This design was run with a modified .lib file in place of the original IHP SG13G2 PDK's. Gate delays, capacitances and power were changed (see the excerpt below), so these are not the results of the original IHP SG13G2. The PDK's .lef, .gds and wire RC files are unchanged.

File: src/rtl/csr_pipe_chain.sv
// CSR pipeline chain from EX to WB. Each stage has its own bubble and flush.
// The new CSR value is computed at EX. In-flight CSR writes are forwarded to the instruction entering EX.
module csr_pipe_chain #(
  parameter int XLEN   = 32,
  parameter int ADDR_W = 12,
  parameter int STAGES = 3
) (
  input  logic              clk,
  input  logic              rst,
  input  logic [STAGES-1:0] bubble,
  input  logic [STAGES-1:0] flush,
  input  logic              in_valid,
  input  logic [1:0]        in_mask_func,
  input  logic              in_csr_read_en,
  input  logic              in_csr_write_en,
  input  logic [ADDR_W-1:0] in_csr_dest,
  input  logic [XLEN-1:0]   in_csr_out,
  input  logic [XLEN-1:0]   in_operand,
  output logic              ex_valid,
  output logic [1:0]        ex_mask_func,
  output logic              ex_csr_read_en,
  output logic              ex_csr_write_en,
  output logic [ADDR_W-1:0] ex_csr_dest,
  output logic [XLEN-1:0]   ex_operand,
  output logic [XLEN-1:0]   ex_csr_out,
  output logic [XLEN-1:0]   ex_csr_new,
  output logic              ex_fwd_hit,
  output logic              wb_csr_we,
  output logic [ADDR_W-1:0] wb_csr_dest,
  output logic [XLEN-1:0]   wb_csr_new
);

  localparam logic [1:0] MF_NONE = 2'b00;
  localparam logic [1:0] MF_RW   = 2'b01;
  localparam logic [1:0] MF_RS   = 2'b10;
  localparam logic [1:0] MF_RC   = 2'b11;

  typedef struct packed {
    logic              valid;
    logic [1:0]        mask_func;
    logic              read_en;
    logic              write_en;
    logic [ADDR_W-1:0] dest;
    logic [XLEN-1:0]   old_val;
    logic [XLEN-1:0]   operand;
    logic [XLEN-1:0]   new_val;
    logic              fwd_hit;
  } stage_t;

  stage_t            stage_q [STAGES];
  stage_t            stage_d [STAGES];
  stage_t            id_slot;
  logic [XLEN-1:0]   eff_new [STAGES];
  logic              fwd_hit;
  logic [XLEN-1:0]   fwd_val;
  int                prev;

  always_comb begin
    ex_csr_new = stage_q[0].old_val;
    case (stage_q[0].mask_func)
      MF_RW:   ex_csr_new = stage_q[0].operand;
      MF_RS:   ex_csr_new = stage_q[0].old_val | stage_q[0].operand;
      MF_RC:   ex_csr_new = stage_q[0].old_val & ~stage_q[0].operand;
      MF_NONE: ex_csr_new = stage_q[0].old_val;
      default: ex_csr_new = stage_q[0].old_val;
    endcase
  end

  // Stage 0 has no stored new value yet, so its combinational result stands in for it
  always_comb begin
    eff_new[0] = ex_csr_new;
    for (int j = 1; j < STAGES; j++) begin
      eff_new[j] = stage_q[j].new_val;
    end
  end

  // Scan oldest to youngest so the lowest-index match overwrites earlier ones
  always_comb begin
    fwd_hit = 1'b0;
    fwd_val = in_csr_out;
    if (in_valid && (in_csr_read_en || in_csr_write_en)) begin
      for (int j = STAGES - 1; j >= 0; j--) begin
        if (stage_q[j].valid && stage_q[j].write_en && (stage_q[j].dest == in_csr_dest)) begin
          fwd_hit = 1'b1;
          fwd_val = eff_new[j];
        end
      end
    end
  end

  always_comb begin
    id_slot           = '0;
    id_slot.valid     = in_valid;
    id_slot.mask_func = in_mask_func;
    id_slot.read_en   = in_csr_read_en;
    id_slot.write_en  = in_csr_write_en;
    id_slot.dest      = in_csr_dest;
    id_slot.old_val   = fwd_val;
    id_slot.operand   = in_operand;
    id_slot.fwd_hit   = fwd_hit;
  end

  // A stage whose upstream is held takes an empty slot so the held instruction is not duplicated
  always_comb begin
    prev = 0;
    for (int i = 0; i < STAGES; i++) begin
      prev       = (i > 0) ? i - 1 : 0;
      stage_d[i] = stage_q[i];
      if (!bubble[i]) begin
        if (flush[i]) begin
          stage_d[i] = '0;
        end else if (i == 0) begin
          stage_d[i] = id_slot;
        end else if (bubble[prev]) begin
          stage_d[i] = '0;
        end else begin
          stage_d[i]         = stage_q[prev];
          stage_d[i].new_val = eff_new[prev];
        end
      end
    end
  end

  always_ff @(posedge clk) begin
    for (int i = 0; i < STAGES; i++) begin
      if (rst) begin
        stage_q[i] <= '0;
      end else begin
        stage_q[i] <= stage_d[i];
      end
    end
  end

  assign ex_valid        = stage_q[0].valid;
  assign ex_mask_func    = stage_q[0].mask_func;
  assign ex_csr_read_en  = stage_q[0].read_en;
  assign ex_csr_write_en = stage_q[0].write_en;
  assign ex_csr_dest     = stage_q[0].dest;
  assign ex_operand      = stage_q[0].operand;
  assign ex_csr_out      = stage_q[0].old_val;
  assign ex_fwd_hit      = stage_q[0].fwd_hit;

  // Gating with rst keeps the CSR file from taking a write on the reset edge
  assign wb_csr_we   = stage_q[STAGES-1].valid & stage_q[STAGES-1].write_en & ~rst;
  assign wb_csr_dest = stage_q[STAGES-1].dest;
  assign wb_csr_new  = stage_q[STAGES-1].new_val;

endmodule

File: config.mk
export PLATFORM = ihp-sg13g2
export DESIGN_NAME = csr_pipe_chain
export DESIGN_NICKNAME = d
export VERILOG_FILES = /design/src/rtl/csr_pipe_chain.sv
export SDC_FILE = /design/constraint.sdc
export NUM_CORES = 1
export LEC_CHECK = 0
export ABC_AREA = 1
export BUFFER_PORTS_ARGS = -buffer_cell sg13g2_buf_4
export CAP_MARGIN = 20
export CORE_UTILIZATION = 27
export CTS_CLUSTER_DIAMETER = 200
export DETAILED_ROUTE_END_ITERATION = 6
export LIB_FILES = /design/modified/sg13g2_stdcell_typ_1p20V_25C.lib
export SYNTH_ARGS = -nofsm -noshare
export SYNTH_HDL_FRONTEND = slang
export SYNTH_SLANG_ARGS = --single-unit
File: constraint.sdc
create_clock -name clk -period 1.6 [get_ports clk]
set_clock_uncertainty 0.1 [all_clocks]
set_input_delay 0.48 -clock clk [delete_from_list [all_inputs] [get_ports clk]]
set_output_delay 0.48 -clock clk [all_outputs]
set_load 0.1 [all_outputs]
File: ihp-sg13g2_excerpts/config.mk
# Some lines of ihp-sg13g2/config.mk
# The design's config.mk overrides what is set with ?=.
export DONT_USE_CELLS += \
sg13g2_lgcp_1 \
sg13g2_sighold \
sg13g2_slgcp_1 \
sg13g2_dfrbp_2
export IO_PLACER_V ?= Metal2
export IO_PLACER_H ?= Metal3
export MIN_ROUTING_LAYER    ?= Metal2
export MAX_ROUTING_LAYER    ?= Metal5
File: ihp-sg13g2_excerpts/tech.lef
# Some lines of ihp-sg13g2/lef/sg13g2_tech.lef
LAYER Metal1
  TYPE ROUTING ;
  DIRECTION HORIZONTAL ;
  PITCH 0.42 ;
  WIDTH 0.16 ;
END Metal1
LAYER Metal2
  TYPE ROUTING ;
  DIRECTION VERTICAL ;
  PITCH 0.48 ;
  WIDTH 0.20 ;
END Metal2
LAYER Metal3
  TYPE ROUTING ;
  DIRECTION HORIZONTAL ;
  PITCH 0.42 ;
  WIDTH 0.20 ;
END Metal3
LAYER Metal4
  TYPE ROUTING ;
  DIRECTION VERTICAL ;
  PITCH 0.48 ;
  WIDTH 0.20 ;
END Metal4
LAYER Metal5
  TYPE ROUTING ;
  DIRECTION HORIZONTAL ;
  PITCH 0.42 ;
  WIDTH 0.20 ;
END Metal5
# Some lines of ihp-sg13g2/lef/sg13g2_stdcell.lef
SITE CoreSite
  CLASS CORE ;
  SIZE 0.48 BY 3.78 ;
END CoreSite
File: ihp-sg13g2_excerpts/setRC.tcl
# Some lines of ihp-sg13g2/setRC.tcl
# kohm/um and pF/um, for estimates until the routed wires are extracted.
set_layer_rc -layer Metal2 -resistance 2.53519E-03 -capacitance 1.69121E-04
set_layer_rc -layer Metal3 -resistance 1.54329E-03 -capacitance 1.82832E-04
set_layer_rc -layer Metal4 -resistance 6.31424E-04 -capacitance 1.66454E-04
set_layer_rc -layer Metal5 -resistance 6.84051E-04 -capacitance 8.57431E-05
set_wire_rc -signal -resistance 2.07259E-03 -capacitance 1.73072E-04
set_wire_rc -clock -resistance 2.48603E-03 -capacitance 1.44812E-04
File: ihp-sg13g2_excerpts/modified/cells.lib
/* modified .lib (not the original values) */
/* An excerpt, not the whole library; the values are the modified ones that the flow read. Cells:
   for some kinds of gate, the type with the most instances after synthesis of run 1. It also covers
   part of the worst setup path after layout of run 1. Some of that path's arcs have their delay
   table, with only the index points near the path's slews and loads. Where several tables fit an
   arc's edges, the slowest sets its delay; tables that set no delay on this path are left out. The
   other tables are samples, cut to their first index points. Everything else is left out. */
/* /design/modified/sg13g2_stdcell_typ_1p20V_25C.lib (modified) */
library (sg13g2_stdcell_typ_1p20V_25C) {
  delay_model : table_lookup;
  capacitive_load_unit (1,pf);
  leakage_power_unit : "1pW";
  time_unit : "1ns";
  voltage_unit : "1V";
  nom_voltage : 1.2;
  power_lut_template (POWER_7x7ds1) {
    variable_1 : input_transition_time;
    variable_2 : total_output_net_capacitance;
  }
  lu_table_template (TIMING_DELAY_7x7ds1) {
    variable_1 : input_net_transition;
    variable_2 : total_output_net_capacitance;
  }
  power_lut_template (passive_POWER_7x1ds1) {
    variable_1 : input_transition_time;
  }
  cell (sg13g2_a21o_1) {
    area : 12.7008;
    cell_leakage_power : 153.547;
    pin (X) {
      direction : "output";
      function : "((A1*A2)+B1)";
      timing () {
        related_pin : "A1";
        timing_sense : positive_unate;
        timing_type : combinational;
        cell_rise (TIMING_DELAY_7x7ds1) {
          index_1 ("0.0186, 0.0966");
          index_2 ("0.001, 0.0234");
          values ( \
            "0.0654226, 0.122683", \
            "0.0944808, 0.151842" \
          );
        }
      }
    }
    pin (A1) {
      direction : "input";
      capacitance : 0.00366873;
      rise_capacitance : 0.00365847;
      fall_capacitance : 0.00367901;
    }
    pin (A2) {
      direction : "input";
      capacitance : 0.00378991;
      rise_capacitance : 0.00384938;
      fall_capacitance : 0.00373043;
    }
    pin (B1) {
      direction : "input";
      capacitance : 0.0035527;
      rise_capacitance : 0.00363955;
      fall_capacitance : 0.00346587;
    }
  }
  cell (sg13g2_buf_1) {
    area : 7.2576;
    cell_leakage_power : 61.7775;
    pin (X) {
      direction : "output";
      function : "A";
      timing () {
        related_pin : "A";
        timing_sense : positive_unate;
        timing_type : combinational;
        cell_fall (TIMING_DELAY_7x7ds1) {
          index_1 ("0.0186, 0.0966");
          index_2 ("0.001, 0.0234");
          values ( \
            "0.031092, 0.0636557", \
            "0.050434, 0.0838602" \
          );
        }
      }
    }
    pin (A) {
      direction : "input";
      capacitance : 0.00226339;
      rise_capacitance : 0.00229273;
      fall_capacitance : 0.00223405;
    }
  }
  cell (sg13g2_dfrbpq_1) {
    area : 48.9888;
    cell_leakage_power : 306.31;
    pin (Q) {
      direction : "output";
      function : "IQ";
    }
    pin (CLK) {
      direction : "input";
      capacitance : 0.00357289;
      rise_capacitance : 0.00383046;
      fall_capacitance : 0.00327238;
      internal_power () {
        rise_power (passive_POWER_7x1ds1) {
          index_1 ("0.0186, 0.0966");
          values ( \
            "0.0135876, 0.0131124" \
          );
        }
      }
    }
    pin (D) {
      direction : "input";
      capacitance : 0.00183131;
      rise_capacitance : 0.00181829;
      fall_capacitance : 0.00184434;
    }
    pin (RESET_B) {
      direction : "input";
      capacitance : 0.00656179;
      rise_capacitance : 0.0065746;
      fall_capacitance : 0.00655111;
    }
    ff (IQ,IQN) {
      clear : "RESET_B'";
      clocked_on : "CLK";
      next_state : "D";
    }
  }
  cell (sg13g2_dfrbpq_2) {
    area : 50.8032;
    pin (Q) {
      direction : "output";
      function : "IQ";
      timing () {
        related_pin : "CLK";
        timing_sense : non_unate;
        timing_type : rising_edge;
        cell_rise (TIMING_DELAY_7x7ds1) {
          index_1 ("0.0186, 0.0966");
          index_2 ("0.001, 0.0468");
          values ( \
            "0.165804, 0.236853", \
            "0.202978, 0.274017" \
          );
        }
      }
    }
    pin (CLK) {
      direction : "input";
      capacitance : 0.00358499;
      rise_capacitance : 0.003843;
      fall_capacitance : 0.00328397;
    }
    pin (D) {
      direction : "input";
      capacitance : 0.00183603;
      rise_capacitance : 0.0018232;
      fall_capacitance : 0.00184888;
    }
    pin (RESET_B) {
      direction : "input";
      capacitance : 0.00661863;
      rise_capacitance : 0.00663199;
      fall_capacitance : 0.0066075;
    }
    ff (IQ,IQN) {
      clear : "RESET_B'";
      clocked_on : "CLK";
      next_state : "D";
    }
  }
  cell (sg13g2_inv_1) {
    area : 5.4432;
    cell_leakage_power : 61.7431;
    pin (Y) {
      direction : "output";
      function : "!(A)";
      timing () {
        related_pin : "A";
        timing_sense : negative_unate;
        timing_type : combinational;
        cell_fall (TIMING_DELAY_7x7ds1) {
          index_1 ("0.0186, 0.0966");
          index_2 ("0.001, 0.0234");
          values ( \
            "0.012328, 0.0447319", \
            "0.0246042, 0.073067" \
          );
        }
      }
      internal_power () {
        related_pin : "A";
        rise_power (POWER_7x7ds1) {
          index_1 ("0.0186, 0.0966, 0.174");
          index_2 ("0.001, 0.0234");
          values ( \
            "0.00183723, 0.00236256", \
            "0.00183668, 0.00207013", \
            "0.00205869, 0.00200273" \
          );
        }
      }
    }
    pin (A) {
      direction : "input";
      capacitance : 0.00398576;
      rise_capacitance : 0.00405769;
      fall_capacitance : 0.00391384;
    }
  }
  cell (sg13g2_nand2_1) {
    area : 7.2576;
    cell_leakage_power : 65.8089;
    pin (Y) {
      direction : "output";
      function : "!(A*B)";
      internal_power () {
        related_pin : "B";
        rise_power (POWER_7x7ds1) {
          index_1 ("0.0186, 0.0966, 0.174");
          index_2 ("0.001, 0.0234");
          values ( \
            "0.00335676, 0.00361065", \
            "0.00309425, 0.0033764", \
            "0.00329445, 0.00327028" \
          );
        }
      }
    }
    pin (A) {
      direction : "input";
      capacitance : 0.00357855;
      rise_capacitance : 0.00363027;
      fall_capacitance : 0.00352683;
    }
    pin (B) {
      direction : "input";
      capacitance : 0.00369287;
      rise_capacitance : 0.00383908;
      fall_capacitance : 0.00354665;
    }
  }
  cell (sg13g2_nand2_2) {
    area : 10.8864;
    pin (Y) {
      direction : "output";
      function : "!(A*B)";
      timing () {
        related_pin : "A";
        timing_sense : negative_unate;
        timing_type : combinational;
        cell_fall (TIMING_DELAY_7x7ds1) {
          index_1 ("0.0186, 0.0966");
          index_2 ("0.001, 0.0468");
          values ( \
            "0.0174882, 0.0809468", \
            "0.0306584, 0.107028" \
          );
        }
      }
    }
    pin (A) {
      direction : "input";
      capacitance : 0.00693361;
      rise_capacitance : 0.00704843;
      fall_capacitance : 0.0068188;
    }
    pin (B) {
      direction : "input";
      capacitance : 0.00708428;
      rise_capacitance : 0.00738086;
      fall_capacitance : 0.0067877;
    }
  }
  cell (sg13g2_nor2_1) {
    area : 7.2576;
    cell_leakage_power : 50.5833;
    pin (Y) {
      direction : "output";
      function : "!(A+B)";
      timing () {
        related_pin : "A";
        timing_sense : negative_unate;
        timing_type : combinational;
        cell_rise (TIMING_DELAY_7x7ds1) {
          index_1 ("0.0186, 0.0966, 0.174");
          index_2 ("0.001, 0.0234");
          values ( \
            "0.0369142, 0.152167", \
            "0.0577373, 0.179555", \
            "0.0690518, 0.203452" \
          );
        }
      }
    }
    pin (A) {
      direction : "input";
      capacitance : 0.00297987;
      rise_capacitance : 0.00295194;
      fall_capacitance : 0.0030078;
    }
    pin (B) {
      direction : "input";
      capacitance : 0.00286068;
      rise_capacitance : 0.00293291;
      fall_capacitance : 0.00278843;
    }
  }
  cell (sg13g2_o21ai_1) {
    area : 9.072;
    cell_leakage_power : 69.652;
    pin (Y) {
      direction : "output";
      function : "!((A1+A2)*B1)";
      timing () {
        related_pin : "B1";
        timing_sense : negative_unate;
        timing_type : combinational;
        when : "(!A1 * A2)";
        cell_fall (TIMING_DELAY_7x7ds1) {
          index_1 ("0.0186, 0.0966");
          index_2 ("0.001, 0.0234");
          values ( \
            "0.0299218, 0.122913", \
            "0.0502923, 0.161607" \
          );
        }
      }
    }
    pin (A1) {
      direction : "input";
      capacitance : 0.00377614;
      rise_capacitance : 0.00387988;
      fall_capacitance : 0.00367239;
    }
    pin (A2) {
      direction : "input";
      capacitance : 0.00374147;
      rise_capacitance : 0.00395084;
      fall_capacitance : 0.0035321;
    }
    pin (B1) {
      direction : "input";
      capacitance : 0.00359479;
      rise_capacitance : 0.00369557;
      fall_capacitance : 0.003494;
    }
  }
  cell (sg13g2_tiehi) {
    area : 7.2576;
    cell_leakage_power : 45.8722;
    pin (L_HI) {
      direction : "output";
      function : "1";
    }
  }
  cell (sg13g2_xnor2_1) {
    area : 14.5152;
    cell_leakage_power : 155.814;
    pin (Y) {
      direction : "output";
      function : "!(A^B)";
      timing () {
        related_pin : "A";
        timing_sense : non_unate;
        timing_type : combinational;
        cell_rise (TIMING_DELAY_7x7ds1) {
          index_1 ("0.0186, 0.0966");
          index_2 ("0.001, 0.0234");
          values ( \
            "0.0543961, 0.186415", \
            "0.0819378, 0.218583" \
          );
        }
      }
    }
    pin (A) {
      direction : "input";
      capacitance : 0.00556557;
      rise_capacitance : 0.00559843;
      fall_capacitance : 0.00553271;
    }
    pin (B) {
      direction : "input";
      capacitance : 0.00503743;
      rise_capacitance : 0.00505851;
      fall_capacitance : 0.00501634;
    }
  }
}
# results with the modified .lib
# Yosys cells after proc, flatten, opt, wreduce, memory -nomap -nowiden
# Memories as Yosys holds them, arrays and structs flattened.
# Index checks and enable logic that the tools add are counted.
[op_classes] n_addsub=0 multipliers=0 div=0 n_lt_le_gt_ge=0 eq_ne=6 n_shift=0 n_mux=23 n_bitwise=9 reduce_logical=9
[ops] cell="$mux 114" count=11
[ops] cell="$mux 32" count=4
[ops] cell="$pmux 32 s4" count=1
[ops] cell="$eq 12x12->1" count=3
[ops] cell="$and 32x32->32" count=1
[ops] cell="$not 32->32" count=1
[ops] cell="$or 32x32->32" count=1
[ops] cell="$logic_and 1x1->1" count=7
[ops] cell="$mux 1" count=7
[ops] cell="$eq 2x2->1 const B" count=2
[ops] cell="$or 1x1->1" count=3
[ops] cell="$and 1x1->1" count=2
[ops] cell="$eq 2x1->1 const B" count=1
[ops] cell="$logic_not 2->1" count=1
[ops] cell="$logic_or 1x1->1" count=1
[ops] cell="$not 1->1" count=1
[word_totals] reg_bits=0 latchBits=0 ram_bits=342 rom_bits=0 in_bits=89 output_inout_bits=159 wordCells=48 mem_count=1
[memory_table] name="stage_q" depth=3 width=114 read_ports=3 rd_clocked_by_memory_dff=0 wr=3 line="50" text="stage_t stage_q [STAGES];"

# Logic depth before layout (Yosys ltp)
# Gate-level depths: netlist of run 1.
# An unclocked memory read counts as a cell.
[logic_depth] depth_word=10 mapped_depth=20

# Least setup slack after synthesis of run 1
# No wires, ideal clock.
[synth_path] path_kind="input to output" from="in rst" to="out wb_csr_we" arrival_ns=1.182 required_time_ns=1.020 setup_slack_ns=-0.162 path_stages=3 path_buffers=2 cell_sequence="buf_1 -> buf_1 -> nor2_1"
[synth_via] elab_chain_len=2
[synth_lines] element="from (decl)" line="9" text="input logic rst,"
[synth_lines] element="$not 1->1" line="144" text="assign wb_csr_we = stage_q[STAGES-1].valid & stage_q[STAGES-1].write_en & ~rst;"
[synth_lines] element="$and 1x1->1" line="144"
[synth_lines] element="to (decl)" line="28" text="output logic wb_csr_we,"
# No other way between the ends.

# The excerpt's cells in the synthesized netlist of run 1
[synth_cells_by_type] cell="nand2_1" count=534 area_um2=3875.6
[synth_cells_by_type] cell="inv_1" count=374 area_um2=2035.8
[synth_cells_by_type] cell="nand2_2" count=186 area_um2=2024.9
[synth_cells_by_type] cell="dfrbpq_1" count=174 area_um2=8524.1
[synth_cells_by_type] cell="buf_1" count=146 area_um2=1059.6
[synth_cells_by_type] cell="a21o_1" count=89 area_um2=1130.4
[synth_cells_by_type] cell="o21ai_1" count=88 area_um2=798.3
[synth_cells_by_type] cell="nor2_1" count=28 area_um2=203.2
[synth_cells_by_type] cell="xnor2_1" count=3 area_um2=43.5
[synth_cells_by_type] cell="tiehi" count=1 area_um2=7.3
[synth_cells_by_type] cell="other types (11)" count=301 area_um2=3066.3
[synth_cells_by_type] cell="all cells" count=1924 area_um2=22768.9

# Worst setup path after layout of run 1, arc by arc
# Loads are pin plus wire capacitance. Wire resistance can move a delay away from a plain table lookup.
[layout_launch] path_kind="register to register" launch_clk_at_ns=0.1685
[layout_arcs] cell="dfrbpq_2" arc="CLK -> Q" edge_in_out="rise -> rise" wire_delay_in_ns=0.0000 input_slew_ns=0.0133 fanout=4 output_load_pF=0.0226 cell_delay_ns=0.1966
[layout_arcs] cell="buf_1" arc="A -> X" edge_in_out="rise -> rise" wire_delay_in_ns=0.0004 input_slew_ns=0.0573 fanout=1 output_load_pF=0.0049 cell_delay_ns=0.0458
[layout_arcs] cell="buf_4" arc="A -> X" edge_in_out="rise -> rise" wire_delay_in_ns=0.0000 input_slew_ns=0.0180 fanout=6 output_load_pF=0.0773 cell_delay_ns=0.0744
[layout_arcs] cell="buf_1" arc="A -> X" edge_in_out="rise -> rise" wire_delay_in_ns=0.0072 input_slew_ns=0.0566 fanout=7 output_load_pF=0.0384 cell_delay_ns=0.1022
[layout_arcs] cell="nand2_1" arc="B -> Y" edge_in_out="rise -> fall" wire_delay_in_ns=0.0002 input_slew_ns=0.0955 fanout=1 output_load_pF=0.0057 cell_delay_ns=0.0512
[layout_arcs] cell="nand3_1" arc="B -> Y" edge_in_out="fall -> rise" wire_delay_in_ns=0.0001 input_slew_ns=0.0358 fanout=1 output_load_pF=0.0059 cell_delay_ns=0.0317
[layout_arcs] cell="o21ai_1" arc="B1 -> Y" edge_in_out="rise -> fall" wire_delay_in_ns=0.0001 input_slew_ns=0.0335 fanout=2 output_load_pF=0.0068 cell_delay_ns=0.0587
[layout_arcs] cell="buf_1" arc="A -> X" edge_in_out="fall -> fall" wire_delay_in_ns=0.0001 input_slew_ns=0.0576 fanout=1 output_load_pF=0.0036 cell_delay_ns=0.0445
[layout_arcs] cell="buf_1" arc="A -> X" edge_in_out="fall -> fall" wire_delay_in_ns=0.0000 input_slew_ns=0.0133 fanout=1 output_load_pF=0.0034 cell_delay_ns=0.0332
[layout_arcs] cell="buf_1" arc="A -> X" edge_in_out="fall -> fall" wire_delay_in_ns=0.0000 input_slew_ns=0.0121 fanout=1 output_load_pF=0.0056 cell_delay_ns=0.0360
[layout_arcs] cell="buf_1" arc="A -> X" edge_in_out="fall -> fall" wire_delay_in_ns=0.0001 input_slew_ns=0.0156 fanout=1 output_load_pF=0.0078 cell_delay_ns=0.0402
[layout_arcs] cell="buf_1" arc="A -> X" edge_in_out="fall -> fall" wire_delay_in_ns=0.0001 input_slew_ns=0.0195 fanout=1 output_load_pF=0.0052 cell_delay_ns=0.0375
[layout_arcs] cell="[5 not listed]"
[layout_arcs] cell="buf_1" arc="A -> X" edge_in_out="fall -> fall" wire_delay_in_ns=0.0000 input_slew_ns=0.0146 fanout=1 output_load_pF=0.0050 cell_delay_ns=0.0358
[layout_arcs] cell="buf_1" arc="A -> X" edge_in_out="fall -> fall" wire_delay_in_ns=0.0000 input_slew_ns=0.0147 fanout=1 output_load_pF=0.0060 cell_delay_ns=0.0373
[layout_arcs] cell="buf_1" arc="A -> X" edge_in_out="fall -> fall" wire_delay_in_ns=0.0001 input_slew_ns=0.0163 fanout=2 output_load_pF=0.0096 cell_delay_ns=0.0430
[layout_arcs] cell="nand3b_1" arc="A_N -> Y" edge_in_out="fall -> fall" wire_delay_in_ns=0.0001 input_slew_ns=0.0227 fanout=1 output_load_pF=0.0039 cell_delay_ns=0.0604
[layout_arcs] cell="nand2_1" arc="A -> Y" edge_in_out="fall -> rise" wire_delay_in_ns=0.0000 input_slew_ns=0.0385 fanout=1 output_load_pF=0.0048 cell_delay_ns=0.0250
[layout_arcs] cell="inv_1" arc="A -> Y" edge_in_out="rise -> fall" wire_delay_in_ns=0.0000 input_slew_ns=0.0233 fanout=1 output_load_pF=0.0072 cell_delay_ns=0.0224
[layout_arcs] cell="nand2_2" arc="B -> Y" edge_in_out="fall -> rise" wire_delay_in_ns=0.0000 input_slew_ns=0.0177 fanout=1 output_load_pF=0.0080 cell_delay_ns=0.0216
[layout_arcs] cell="nand2_2" arc="A -> Y" edge_in_out="rise -> fall" wire_delay_in_ns=0.0001 input_slew_ns=0.0182 fanout=1 output_load_pF=0.0076 cell_delay_ns=0.0265
[layout_arcs] cell="nand2_2" arc="A -> Y" edge_in_out="fall -> rise" wire_delay_in_ns=0.0000 input_slew_ns=0.0218 fanout=1 output_load_pF=0.0092 cell_delay_ns=0.0209
[layout_arcs] cell="nand2_2" arc="A -> Y" edge_in_out="rise -> fall" wire_delay_in_ns=0.0001 input_slew_ns=0.0217 fanout=1 output_load_pF=0.0075 cell_delay_ns=0.0271
[layout_arcs] cell="nand2_2" arc="A -> Y" edge_in_out="fall -> rise" wire_delay_in_ns=0.0000 input_slew_ns=0.0218 fanout=1 output_load_pF=0.0053 cell_delay_ns=0.0174
[layout_arcs] cell="inv_1" arc="A -> Y" edge_in_out="rise -> fall" wire_delay_in_ns=0.0000 input_slew_ns=0.0218 fanout=1 output_load_pF=0.0029 cell_delay_ns=0.0156
[layout_path_end] arrival_ns=1.4564 required_time_ns=1.5586 setup_slack_ns=0.1022

# results with the modified .lib
==> results of run 1 <==
==> cells in the mapped netlist (all sizes together) <==
master,instances,area (um^2)
nor3,6,68.9
inv,384,2110
nor2b,2,18.1
nand2,720,5900
nand3,186,1690
a21o,89,1130
xnor2,3,43.5
dfrbpq,174,8520
tiehi,1,7.26
nand2b,11,99.8
nor2,32,247
buf,191,1670
nand3b,37,470
o21ai,88,798
==> metrics by stage <==
stage	setup TNS [ns]	util
floorplan	0	-
global placement	-0.0204	0.332
detailed placement	0	0.332
CTS	-0.169	0.365
global route	-0.0183	0.368
finish	0	0.368
==> area by class of cell <==
class / instances / share of cell area
Inverter: 384 / 0.0690
Multi-Input combinational cell: 1174 / 0.342
Tie cell: 174 / 0.0412
Sequential cell: 174 / 0.278
Timing Repair Buffer: 483 / 0.190
Clock buffer: 63 / 0.0792
==> logic make-up after synthesis <==
logic type,after synthesis,synth area share
xor gates and xnor gates,3,0.00191
other,1,0.000319
DFF,174,0.374
and+or+nand+nor,994,0.373
AOI/OAI and AO/OA,177,0.0847
buffers and inverters,575,0.166
==> layer usage <==
metal   up-vias  GRT usage
Metal2     5779      0.201
Metal3      390      0.131
Metal1     6694          -
Metal4       11    0.00173
Metal5        -          0
==> critical path, delay by kind of cell (launching register included) <==
kind / cells / cell delay, ns
compound gates: 1 / 0.06
buf+inv: 18 / 0.74
flops: 1 / 0.20
simple gates: 9 / 0.29
==> timing repair <==
item                       CTS  global route
pin swaps                   11             7
gates resized for setup      7            14
setup endpoints to repair   29            24
hold buffers                 0             0
hold endpoints to repair     0             0
setup buffers               36            20
==> path summary, 6_finish.rpt <==
path	endpoint
min	stage_q[0][70]
min reg2reg	stage_q[0][70]
max reg2reg	stage_q[0][77]
max	stage_q[0][77]
==> cells in the final DEF, fill, tap and decap left out <==
master,n
a21o_1,89
buf_1,147
buf_16,49
buf_2,49
buf_4,285
buf_8,16
dfrbpq_1,172
dfrbpq_2,2
inv_1,374
inv_2,9
inv_4,1
nand2_1,533
nand2_2,187
nand2b_1,11
nand3_1,186
nand3b_1,37
nor2_1,27
nor2_2,5
nor2b_1,2
nor3_1,4
nor3_2,2
o21ai_1,88
tiehi,174
xnor2_1,3
==> where the power goes <==
part / internal (mW) / switching (mW)
Clock: 7.77 / 1.93
Combinational: 0.811 / 1.11
Sequential: 7.41 / 0.0614
Total: 16.0 / 3.11
==> results.sh, run 1 <==
export IMPL_regMostFlops="stage_q"
export IMPL_design_area_um2=30600
export IMPL_cts_made_buffers=49
export IMPL_vias_per_cell=5.25
export IMPL_rows=76
export IMPL_routed_wirelength_um=65800
export IMPL_slew_viol_final=0
export IMPL_clockBufferDepth=3
export IMPL_crit_path_max_incr_delay_ns=0.20
export IMPL_status="finished, violations left"
export IMPL_place_ws_ns=0.00371
export IMPL_cts_tree="done"
export IMPL_crit_start="stage_q[0][111]"
export IMPL_violations="max-fanout violations"
export IMPL_maxCapViolations=0
export IMPL_rrSetupSlack_ns=0.10
export IMPL_place_hpwl_um=54600
export IMPL_grt_setup_unrepaired="yes"
export IMPL_leakagePower_nw=2680
export IMPL_start_util=0.273
export IMPL_hp_start="stage_q[0][70]"
export IMPL_critPathMaxFanout=7
export IMPL_grt_pass1_vias=12700
export IMPL_avgSynthCellArea_um2=11.8
export IMPL_cellPowerDensity_nw_per_um2=624
export IMPL_antenna_found_initial=0
export IMPL_crit_arrival_ns=1.46
export IMPL_timing_final_hold_violations=0
export IMPL_die_area_um2=106000
export IMPL_taps=0
export IMPL_end_kind="register"
export IMPL_ys_types=21
export IMPL_cts_root_buf="buf_16"
export IMPL_drcViolationCount=0
export IMPL_drive_gt1_frac=0.247
export IMPL_start_kind="register"
export IMPL_hold_path_depth=4
export IMPL_cts_htree_levels=5
export IMPL_whs_ns=0.214
export IMPL_drv_fanout=1
export IMPL_ir_drop_uv=11800
export IMPL_dp_cells=2333
export IMPL_multi_input_area_um2=10500
export IMPL_gr_total_overflow=0
export IMPL_wl_metal3_um=28900
export IMPL_io_pins=248
export IMPL_grt_pass1_wl_um=96600
export IMPL_highest_layer="Metal5"
export IMPL_crit_type="reg -> reg"
export IMPL_fill_cells=5498
export IMPL_initialDrtViolationCount=707
export IMPL_syn_to_final_growth_pct=34.5
export IMPL_slew_headroom=0.917
export IMPL_portBuffers=247
export IMPL_ant_nets=0
export IMPL_postSynthCellCount=1924
export IMPL_vias=12900
export IMPL_cpMostUsedCell="buf_1"
export IMPL_fin_nets=2529
export IMPL_placedInstanceArea_um2=27700
export IMPL_largest_register_ffs=174
export IMPL_worstMarginPinSlew_ns=0.208
export IMPL_finalCritPeriodShare=0.936
export IMPL_grt_util_all_layers=0.0818
export IMPL_n_antenna_cell=0
export IMPL_cpMaxStageDelayCell="dfrbpq_2"
export IMPL_setup_slack_ns=0.102
export IMPL_clock_sinks=174
export IMPL_fp_dieH_um=325
export IMPL_wl_metal4_um=2900
export IMPL_insertion_delay_ns=0.17
export IMPL_fmax_mhz=668
export IMPL_final_cells=2452
export IMPL_period_needed_ns=1.50
export IMPL_top_regs="stage_q x174"
export IMPL_setup_viol=0
export IMPL_drt_wirelength_per_cell_um=26.8
export IMPL_synth_area_um2=22800
export IMPL_seqCellArea_um2=8530
export IMPL_yosysWarnings=1
export IMPL_total_power_mw=19.1
export IMPL_path_clk_slew_ns=0.01
export IMPL_synth_seq_cells=174
export IMPL_min_path_type="reg -> reg"
export IMPL_drt_pass1_iterations=5
export IMPL_timing_rr_start="stage_q[0][111]"
export IMPL_grt_max_degree=17
export IMPL_wl_metal2_um=33800
export IMPL_cp_required_ns=1.56
export IMPL_synth_seq_area_share=0.374
export IMPL_r2r_cells=28
export IMPL_gp_congestion=0.558
export IMPL_die_w_um=325
export IMPL_core_area_um2=83300
No activity file was read; power rests on OpenSTA's default activity.
==> inputs of run 2 (changes only) <==
Settings changed: ABC_AREA 1 to not set, RECOVER_POWER set to 100.
# results with the modified .lib
==> results.sh, run 2 <==
export IMPL_status="finished, violations left"
export IMPL_violations="max-fanout violations"
export IMPL_yosysTopAreaCell="dfrbpq_1"
export IMPL_start_util=0.275
export IMPL_crit_path_max_incr_delay_ns=0.19
export IMPL_synth_area_um2=17500
export IMPL_rows=66
export IMPL_postSynthCellCount=1093
export IMPL_seqCellArea_um2=8530
export IMPL_largest_register_ffs=174
export IMPL_slew_headroom=0.885
export IMPL_synth_seq_area_share=0.489
export IMPL_fp_dieH_um=289
export IMPL_crit_type="reg -> out"
export IMPL_clockBufferDepth=3
export IMPL_clock_sinks=174
export IMPL_die_area_um2=83700
export IMPL_synth_top_cells_by_area="dfrbpq_1, a22oi_1, buf_1"
export IMPL_synthFlopType="dfrbpq_1"
export IMPL_cpMostUsedCell="buf_2"
export IMPL_n_antenna_cell=0
export IMPL_cts_tree="done"
export IMPL_path_cells="and2_1 > buf_8 > buf_2 > a221oi_1 > buf_2 > buf_4"
export IMPL_fmax_mhz=647
export IMPL_fill_cells=4098
export IMPL_dp_cells=1539
export IMPL_post_route_util=0.375
export IMPL_finalCritPeriodShare=0.966
export IMPL_finalSetupTns_ns=0
export IMPL_insertion_delay_ns=0.21
export IMPL_clockPowerShare=0.443
export IMPL_critPathMaxFanout=8
export IMPL_timing_final_hold_violations=0
export IMPL_drt_pass1_iterations=4
export IMPL_worstMarginPinSlew_ns=0.289
export IMPL_whs_ns=0.203
export IMPL_gr_total_overflow=0
export IMPL_total_power_mw=16.0
export IMPL_final_common_cell="buf_1"
export IMPL_combPwrFrac=0.088
export IMPL_avgSynthCellArea_um2=16.0
export IMPL_switchingPower_mw=2.65
export IMPL_cellPowerDensity_nw_per_um2=671
export IMPL_leakagePower_nw=2010
export IMPL_portBuffers=247
export IMPL_io_pins=248
export IMPL_start_kind="register"
export IMPL_crit_arrival_ns=0.97
export IMPL_slew_viol_final=0
export IMPL_internal_power_mw=13.3
export IMPL_end_kind="output port"
export IMPL_p_sw_frac=0.166
export IMPL_maxCapViolations=0
export IMPL_place_hpwl_um=42400
export IMPL_synth_top_area_frac=0.489
export IMPL_ys_types=29
export IMPL_initialDrtViolationCount=504
export IMPL_synth_top_cells_by_count="dfrbpq_1, buf_1, nor2_1"
export IMPL_crit_buf_inv=4
export IMPL_hold_path_depth=2
export IMPL_grt_util_all_layers=0.0821
export IMPL_drcViolationCount=0
export IMPL_grt_max_degree=17
export IMPL_syn_to_final_growth_pct=36.3
export IMPL_taps=0
export IMPL_cts_htree_levels=5
export IMPL_core_area_um2=63300
export IMPL_final_cells=1641
export IMPL_synth_seq_cells=174
export IMPL_top_regs="stage_q x174"
export IMPL_drive_gt1_frac=0.163
export IMPL_vias_per_cell=5.83
export IMPL_path_clk_slew_ns=0.02
export IMPL_fin_nets=1718
export IMPL_grt_pass1_vias=9748
export IMPL_ir_drop_uv=20400
export IMPL_min_path_type="reg -> reg"
export IMPL_routed_wirelength_um=53200
export IMPL_cpMaxStageDelayCell="dfrbpq_2"
export IMPL_power_share_sequential=0.468
export IMPL_multi_input_area_um2=6980
export IMPL_cts_root_buf="buf_8"
export IMPL_crit_family="buffers and inverters"
export IMPL_r2r_cells=20
export IMPL_drv_fanout=1
export IMPL_cts_made_buffers=49
export IMPL_synth_most_common_cell="dfrbpq_1"
export IMPL_vias=9575
export IMPL_gp_congestion=0.564
export IMPL_period_needed_ns=1.55
export IMPL_grt_pass1_wl_um=77500
export IMPL_drt_wirelength_per_cell_um=32.4
export IMPL_setup_viol=0
export IMPL_path_depth=6
export IMPL_regMostFlops="stage_q"
export IMPL_final_cell_mix="buf_1, tiehi, dfrbpq_1"
export IMPL_antenna_found_initial=0
export IMPL_die_w_um=289
export IMPL_yosysWarnings=1
export IMPL_cp_required_ns=1.02
export IMPL_ant_nets=0
## run 2: power groups by stage
stage	clock network, mW	registers (mW)	logic [mW]
4_1_cts	7.13	7.47	1.48
6_report	7.07	7.47	1.41
2_1_floorplan	0	7.77	0.576
3_5_place_dp	0	7.51	1.47
3_3_place_gp	0	7.51	1.46
5_1_grt	7.33	7.48	1.50
## run 2: path summary, 6_finish.rpt
check	from	end	slack, ns
setup / recovery	stage_q[0][112]	ex_csr_new[6]	0.05
hold / removal	stage_q[1][32]	stage_q[2][32]	0.20
setup reg to reg	stage_q[0][112]	stage_q[0][73]	0.07
hold reg to reg	stage_q[1][32]	stage_q[2][32]	0.20
## run 2: final cells by class
| class | instances | area share |
|---|---|---|
| Inverter | 66 | 0.0151 |
| Tie cell | 174 | 0.0531 |
| Sequential cell | 174 | 0.359 |
| Multi-Input combinational cell | 671 | 0.294 |
| Timing Repair Buffer | 493 | 0.208 |
| Clock buffer | 63 | 0.0718 |
## run 2: through the flow
step | worst slack [ns] | cell area, um^2
global route | -0.00829 | 23800
global placement | -0.0781 | 22700
floorplan | 0.0250 | 18700
finish | 0.0547 | 23800
detailed placement | -0.0877 | 22700
CTS | 0.00151 | 24500
## run 2: cell families after synthesis
group / count (synthesis) / share of synthesized area
buf+inv: 247 / 0.112
flops: 174 / 0.489
other cells: 1 / 0.000416
xor+xnor: 36 / 0.0300
compound gates: 399 / 0.248
simple gates: 236 / 0.120
## run 2: routing by layer
metal	up-vias	wire, um	GRT usage
Metal3	231	25000	0.139
Metal2	4432	26900	0.193
Metal4	5	1280	0.00164
Metal5	-	22	0
Metal1	4907	-	-
## run 2: what timing repair did
action | 4_1_cts | 5_1_grt
resized for setup | 3 | 26
setup buffers | 9 | 31
hold buffers | 0 | 0
pin swaps | 4 | 12
endpoints found under the setup margin | 32 | 30
## run 2: worst reg2reg max path, stage by stage (launching register included)
cell      delay (ns)
dfrbpq_2        0.19
and2_1          0.11
buf_8           0.07
buf_2           0.08
a221oi_1        0.16
buf_1           0.06
buf_1           0.03
buf_1           0.03
buf_1           0.03
buf_1           0.04
buf_1           0.03
buf_1           0.03
buf_1           0.04
buf_1           0.03
buf_1           0.03
buf_1           0.03
buf_1           0.04
buf_1           0.06
a21oi_1         0.05
o21ai_1         0.05
a21o_1          0.10
==> inputs of run 3 (changes only) <==
Settings changed: CORE_UTILIZATION 27 to 55, PLACE_DENSITY set to 0.86.
# results with the modified .lib
==> results.sh, run 3 (synthesized netlist as in run 2, its figures left out) <==
export IMPL_status="finished, violations left"
export IMPL_violations="max-fanout violations"
export IMPL_io_pins=248
export IMPL_initialDrtViolationCount=816
export IMPL_clock_sinks=174
export IMPL_grt_pass1_wl_um=72100
export IMPL_timing_rr_start="stage_q[2][100]"
export IMPL_period_needed_ns=1.55
export IMPL_end_kind="output port"
export IMPL_grt_util_all_layers=0.138
export IMPL_portBuffers=247
export IMPL_top_regs="stage_q x174"
export IMPL_power_share_sequential=0.471
export IMPL_crit_arrival_ns=0.97
export IMPL_ant_nets=0
export IMPL_p_sw_frac=0.158
export IMPL_grt_setup_unrepaired="yes"
export IMPL_fmax_mhz=643
export IMPL_grt_pass1_vias=9771
export IMPL_critPathMaxFanout=8
export IMPL_die_w_um=213
export IMPL_post_route_util=0.784
export IMPL_drcViolationCount=0
export IMPL_crit_type="reg -> out"
export IMPL_gp_congestion=0.552
export IMPL_slew_headroom=0.874
export IMPL_timing_final_hold_violations=0
export IMPL_regMostFlops="stage_q"
export IMPL_cts_hold_fix_buffers=0
export IMPL_clockPowerShare=0.437
export IMPL_final_cell_mix="buf_4, tiehi, dfrbpq_1"
export IMPL_r2r_cells=8
export IMPL_setup_viol=0
export IMPL_die_area_um2=45400
export IMPL_design_area_um2=24200
export IMPL_fill_cells=1234
export IMPL_place_hpwl_um=37700
export IMPL_start_kind="register"
export IMPL_place_ws_ns=-0.0484
export IMPL_setup_slack_ns=0.0458
export IMPL_cp_required_ns=1.02
export IMPL_start_util=0.565
export IMPL_combPwrFrac=0.092
export IMPL_insertion_delay_ns=0.21
export IMPL_hold_path_depth=2
export IMPL_ir_drop_uv=7510
export IMPL_routed_wirelength_um=48000
export IMPL_placedInstanceArea_um2=22400
export IMPL_switchingPower_mw=2.51
export IMPL_dp_cells=1515
export IMPL_grt_max_degree=17
export IMPL_vias=9853
export IMPL_rows=46
export IMPL_n_antenna_cell=0
export IMPL_largest_register_ffs=174
export IMPL_worstMarginPinSlew_ns=0.316
export IMPL_cellPowerDensity_nw_per_um2=655
export IMPL_cts_tree="done"
export IMPL_cts_htree_levels=5
export IMPL_drive_gt1_frac=0.227
export IMPL_internal_power_mw=13.4
export IMPL_slew_viol_final=0
export IMPL_drt_pass1_iterations=5
export IMPL_min_path_type="reg -> reg"
export IMPL_fp_dieH_um=213
export IMPL_holdPathEnd="stage_q[2][17]"
export IMPL_vias_per_cell=6.14
export IMPL_fin_nets=1681
export IMPL_highest_layer="Metal5"
export IMPL_gr_total_overflow=0
export IMPL_antenna_found_initial=0
export IMPL_maxCapViolations=0
export IMPL_wl_metal3_um=20600
export IMPL_path_clk_slew_ns=0.02
export IMPL_finalCritPeriodShare=0.971
export IMPL_hp_start="stage_q[1][17]"
export IMPL_cts_made_buffers=49
export IMPL_drv_fanout=1
export IMPL_rrSetupSlack_ns=0.15
export IMPL_clockBufferDepth=3
export IMPL_leakagePower_nw=443
export IMPL_final_cells=1604
export IMPL_wl_metal4_um=3070
export IMPL_wl_metal2_um=24300
export IMPL_drt_wirelength_per_cell_um=29.9
export IMPL_cts_root_buf="buf_8"
export IMPL_r2r_end="stage_q[0][70]"
export IMPL_core_area_um2=30900
export IMPL_syn_to_final_growth_pct=38.8
export IMPL_final_common_cell="buf_4"
export IMPL_taps=0
-- run 3: final cells by class --
type / count / area, um^2 / share of cell area
Multi-Input combinational cell: 671 / 6970 / 0.288
Sequential cell: 174 / 8530 / 0.352
Clock buffer: 63 / 1710 / 0.0705
Inverter: 66 / 359 / 0.0148
Tie cell: 174 / 1260 / 0.0522
Timing Repair Buffer: 456 / 5390 / 0.223
-- run 3: repair_timing --
item | 4_1_cts | 5_1_grt
resized for setup | 4 | 7
pin swaps | 9 | 16
setup endpoints to repair | 17 | 24
setup buffers | 10 | 16
-- run 3: layer usage --
metal   vias up  GRT usage
Metal4        4    0.00867
Metal2     4558      0.349
Metal5        -          0
Metal3      473      0.209
Metal1     4818          -
-- run 3: worst max-delay path by stage --
stage	to	depth (start not counted)	from
2_1_floorplan	wb_csr_we	4	rst
3_3_place_gp	stage_q[0][81]	9	in_csr_dest[3]
5_1_grt	ex_csr_new[16]	6	stage_q[0][111]
3_5_place_dp	stage_q[0][70]	9	in_csr_dest[2]
4_1_cts	ex_csr_new[17]	6	stage_q[0][111]
6_report	ex_csr_new[1]	4	stage_q[0][111]
-- run 3: power by group through the flow --
stage	registers [mW]	clock network [mW]	logic, mW
2_1_floorplan	7.77	0	0.576
4_1_cts	7.47	6.94	1.44
3_3_place_gp	7.51	0	1.41
5_1_grt	7.48	7.14	1.53
3_5_place_dp	7.51	0	1.43
6_report	7.47	6.93	1.46
-- run 3: per-stage QoR --
| stage | hold WS (ns) | power (mW) | TNS (ns) |
|---|---|---|---|
| after global placement | 0.189 | 8.91 | -0.136 |
| final | 0.204 | 15.9 | 0 |
| after floorplan | 0.181 | 8.34 | 0 |
| after CTS | 0.200 | 15.9 | 0 |
| after global routing | 0.208 | 16.1 | -0.0746 |
| after detailed placement | 0.196 | 8.94 | -0.741 |
-- run 3: worst max-delay path: stages, from the launching register on --
cell      delay [ns]
dfrbpq_2        0.20
and2_2          0.12
buf_4           0.07
a221oi_1        0.23
buf_4           0.15
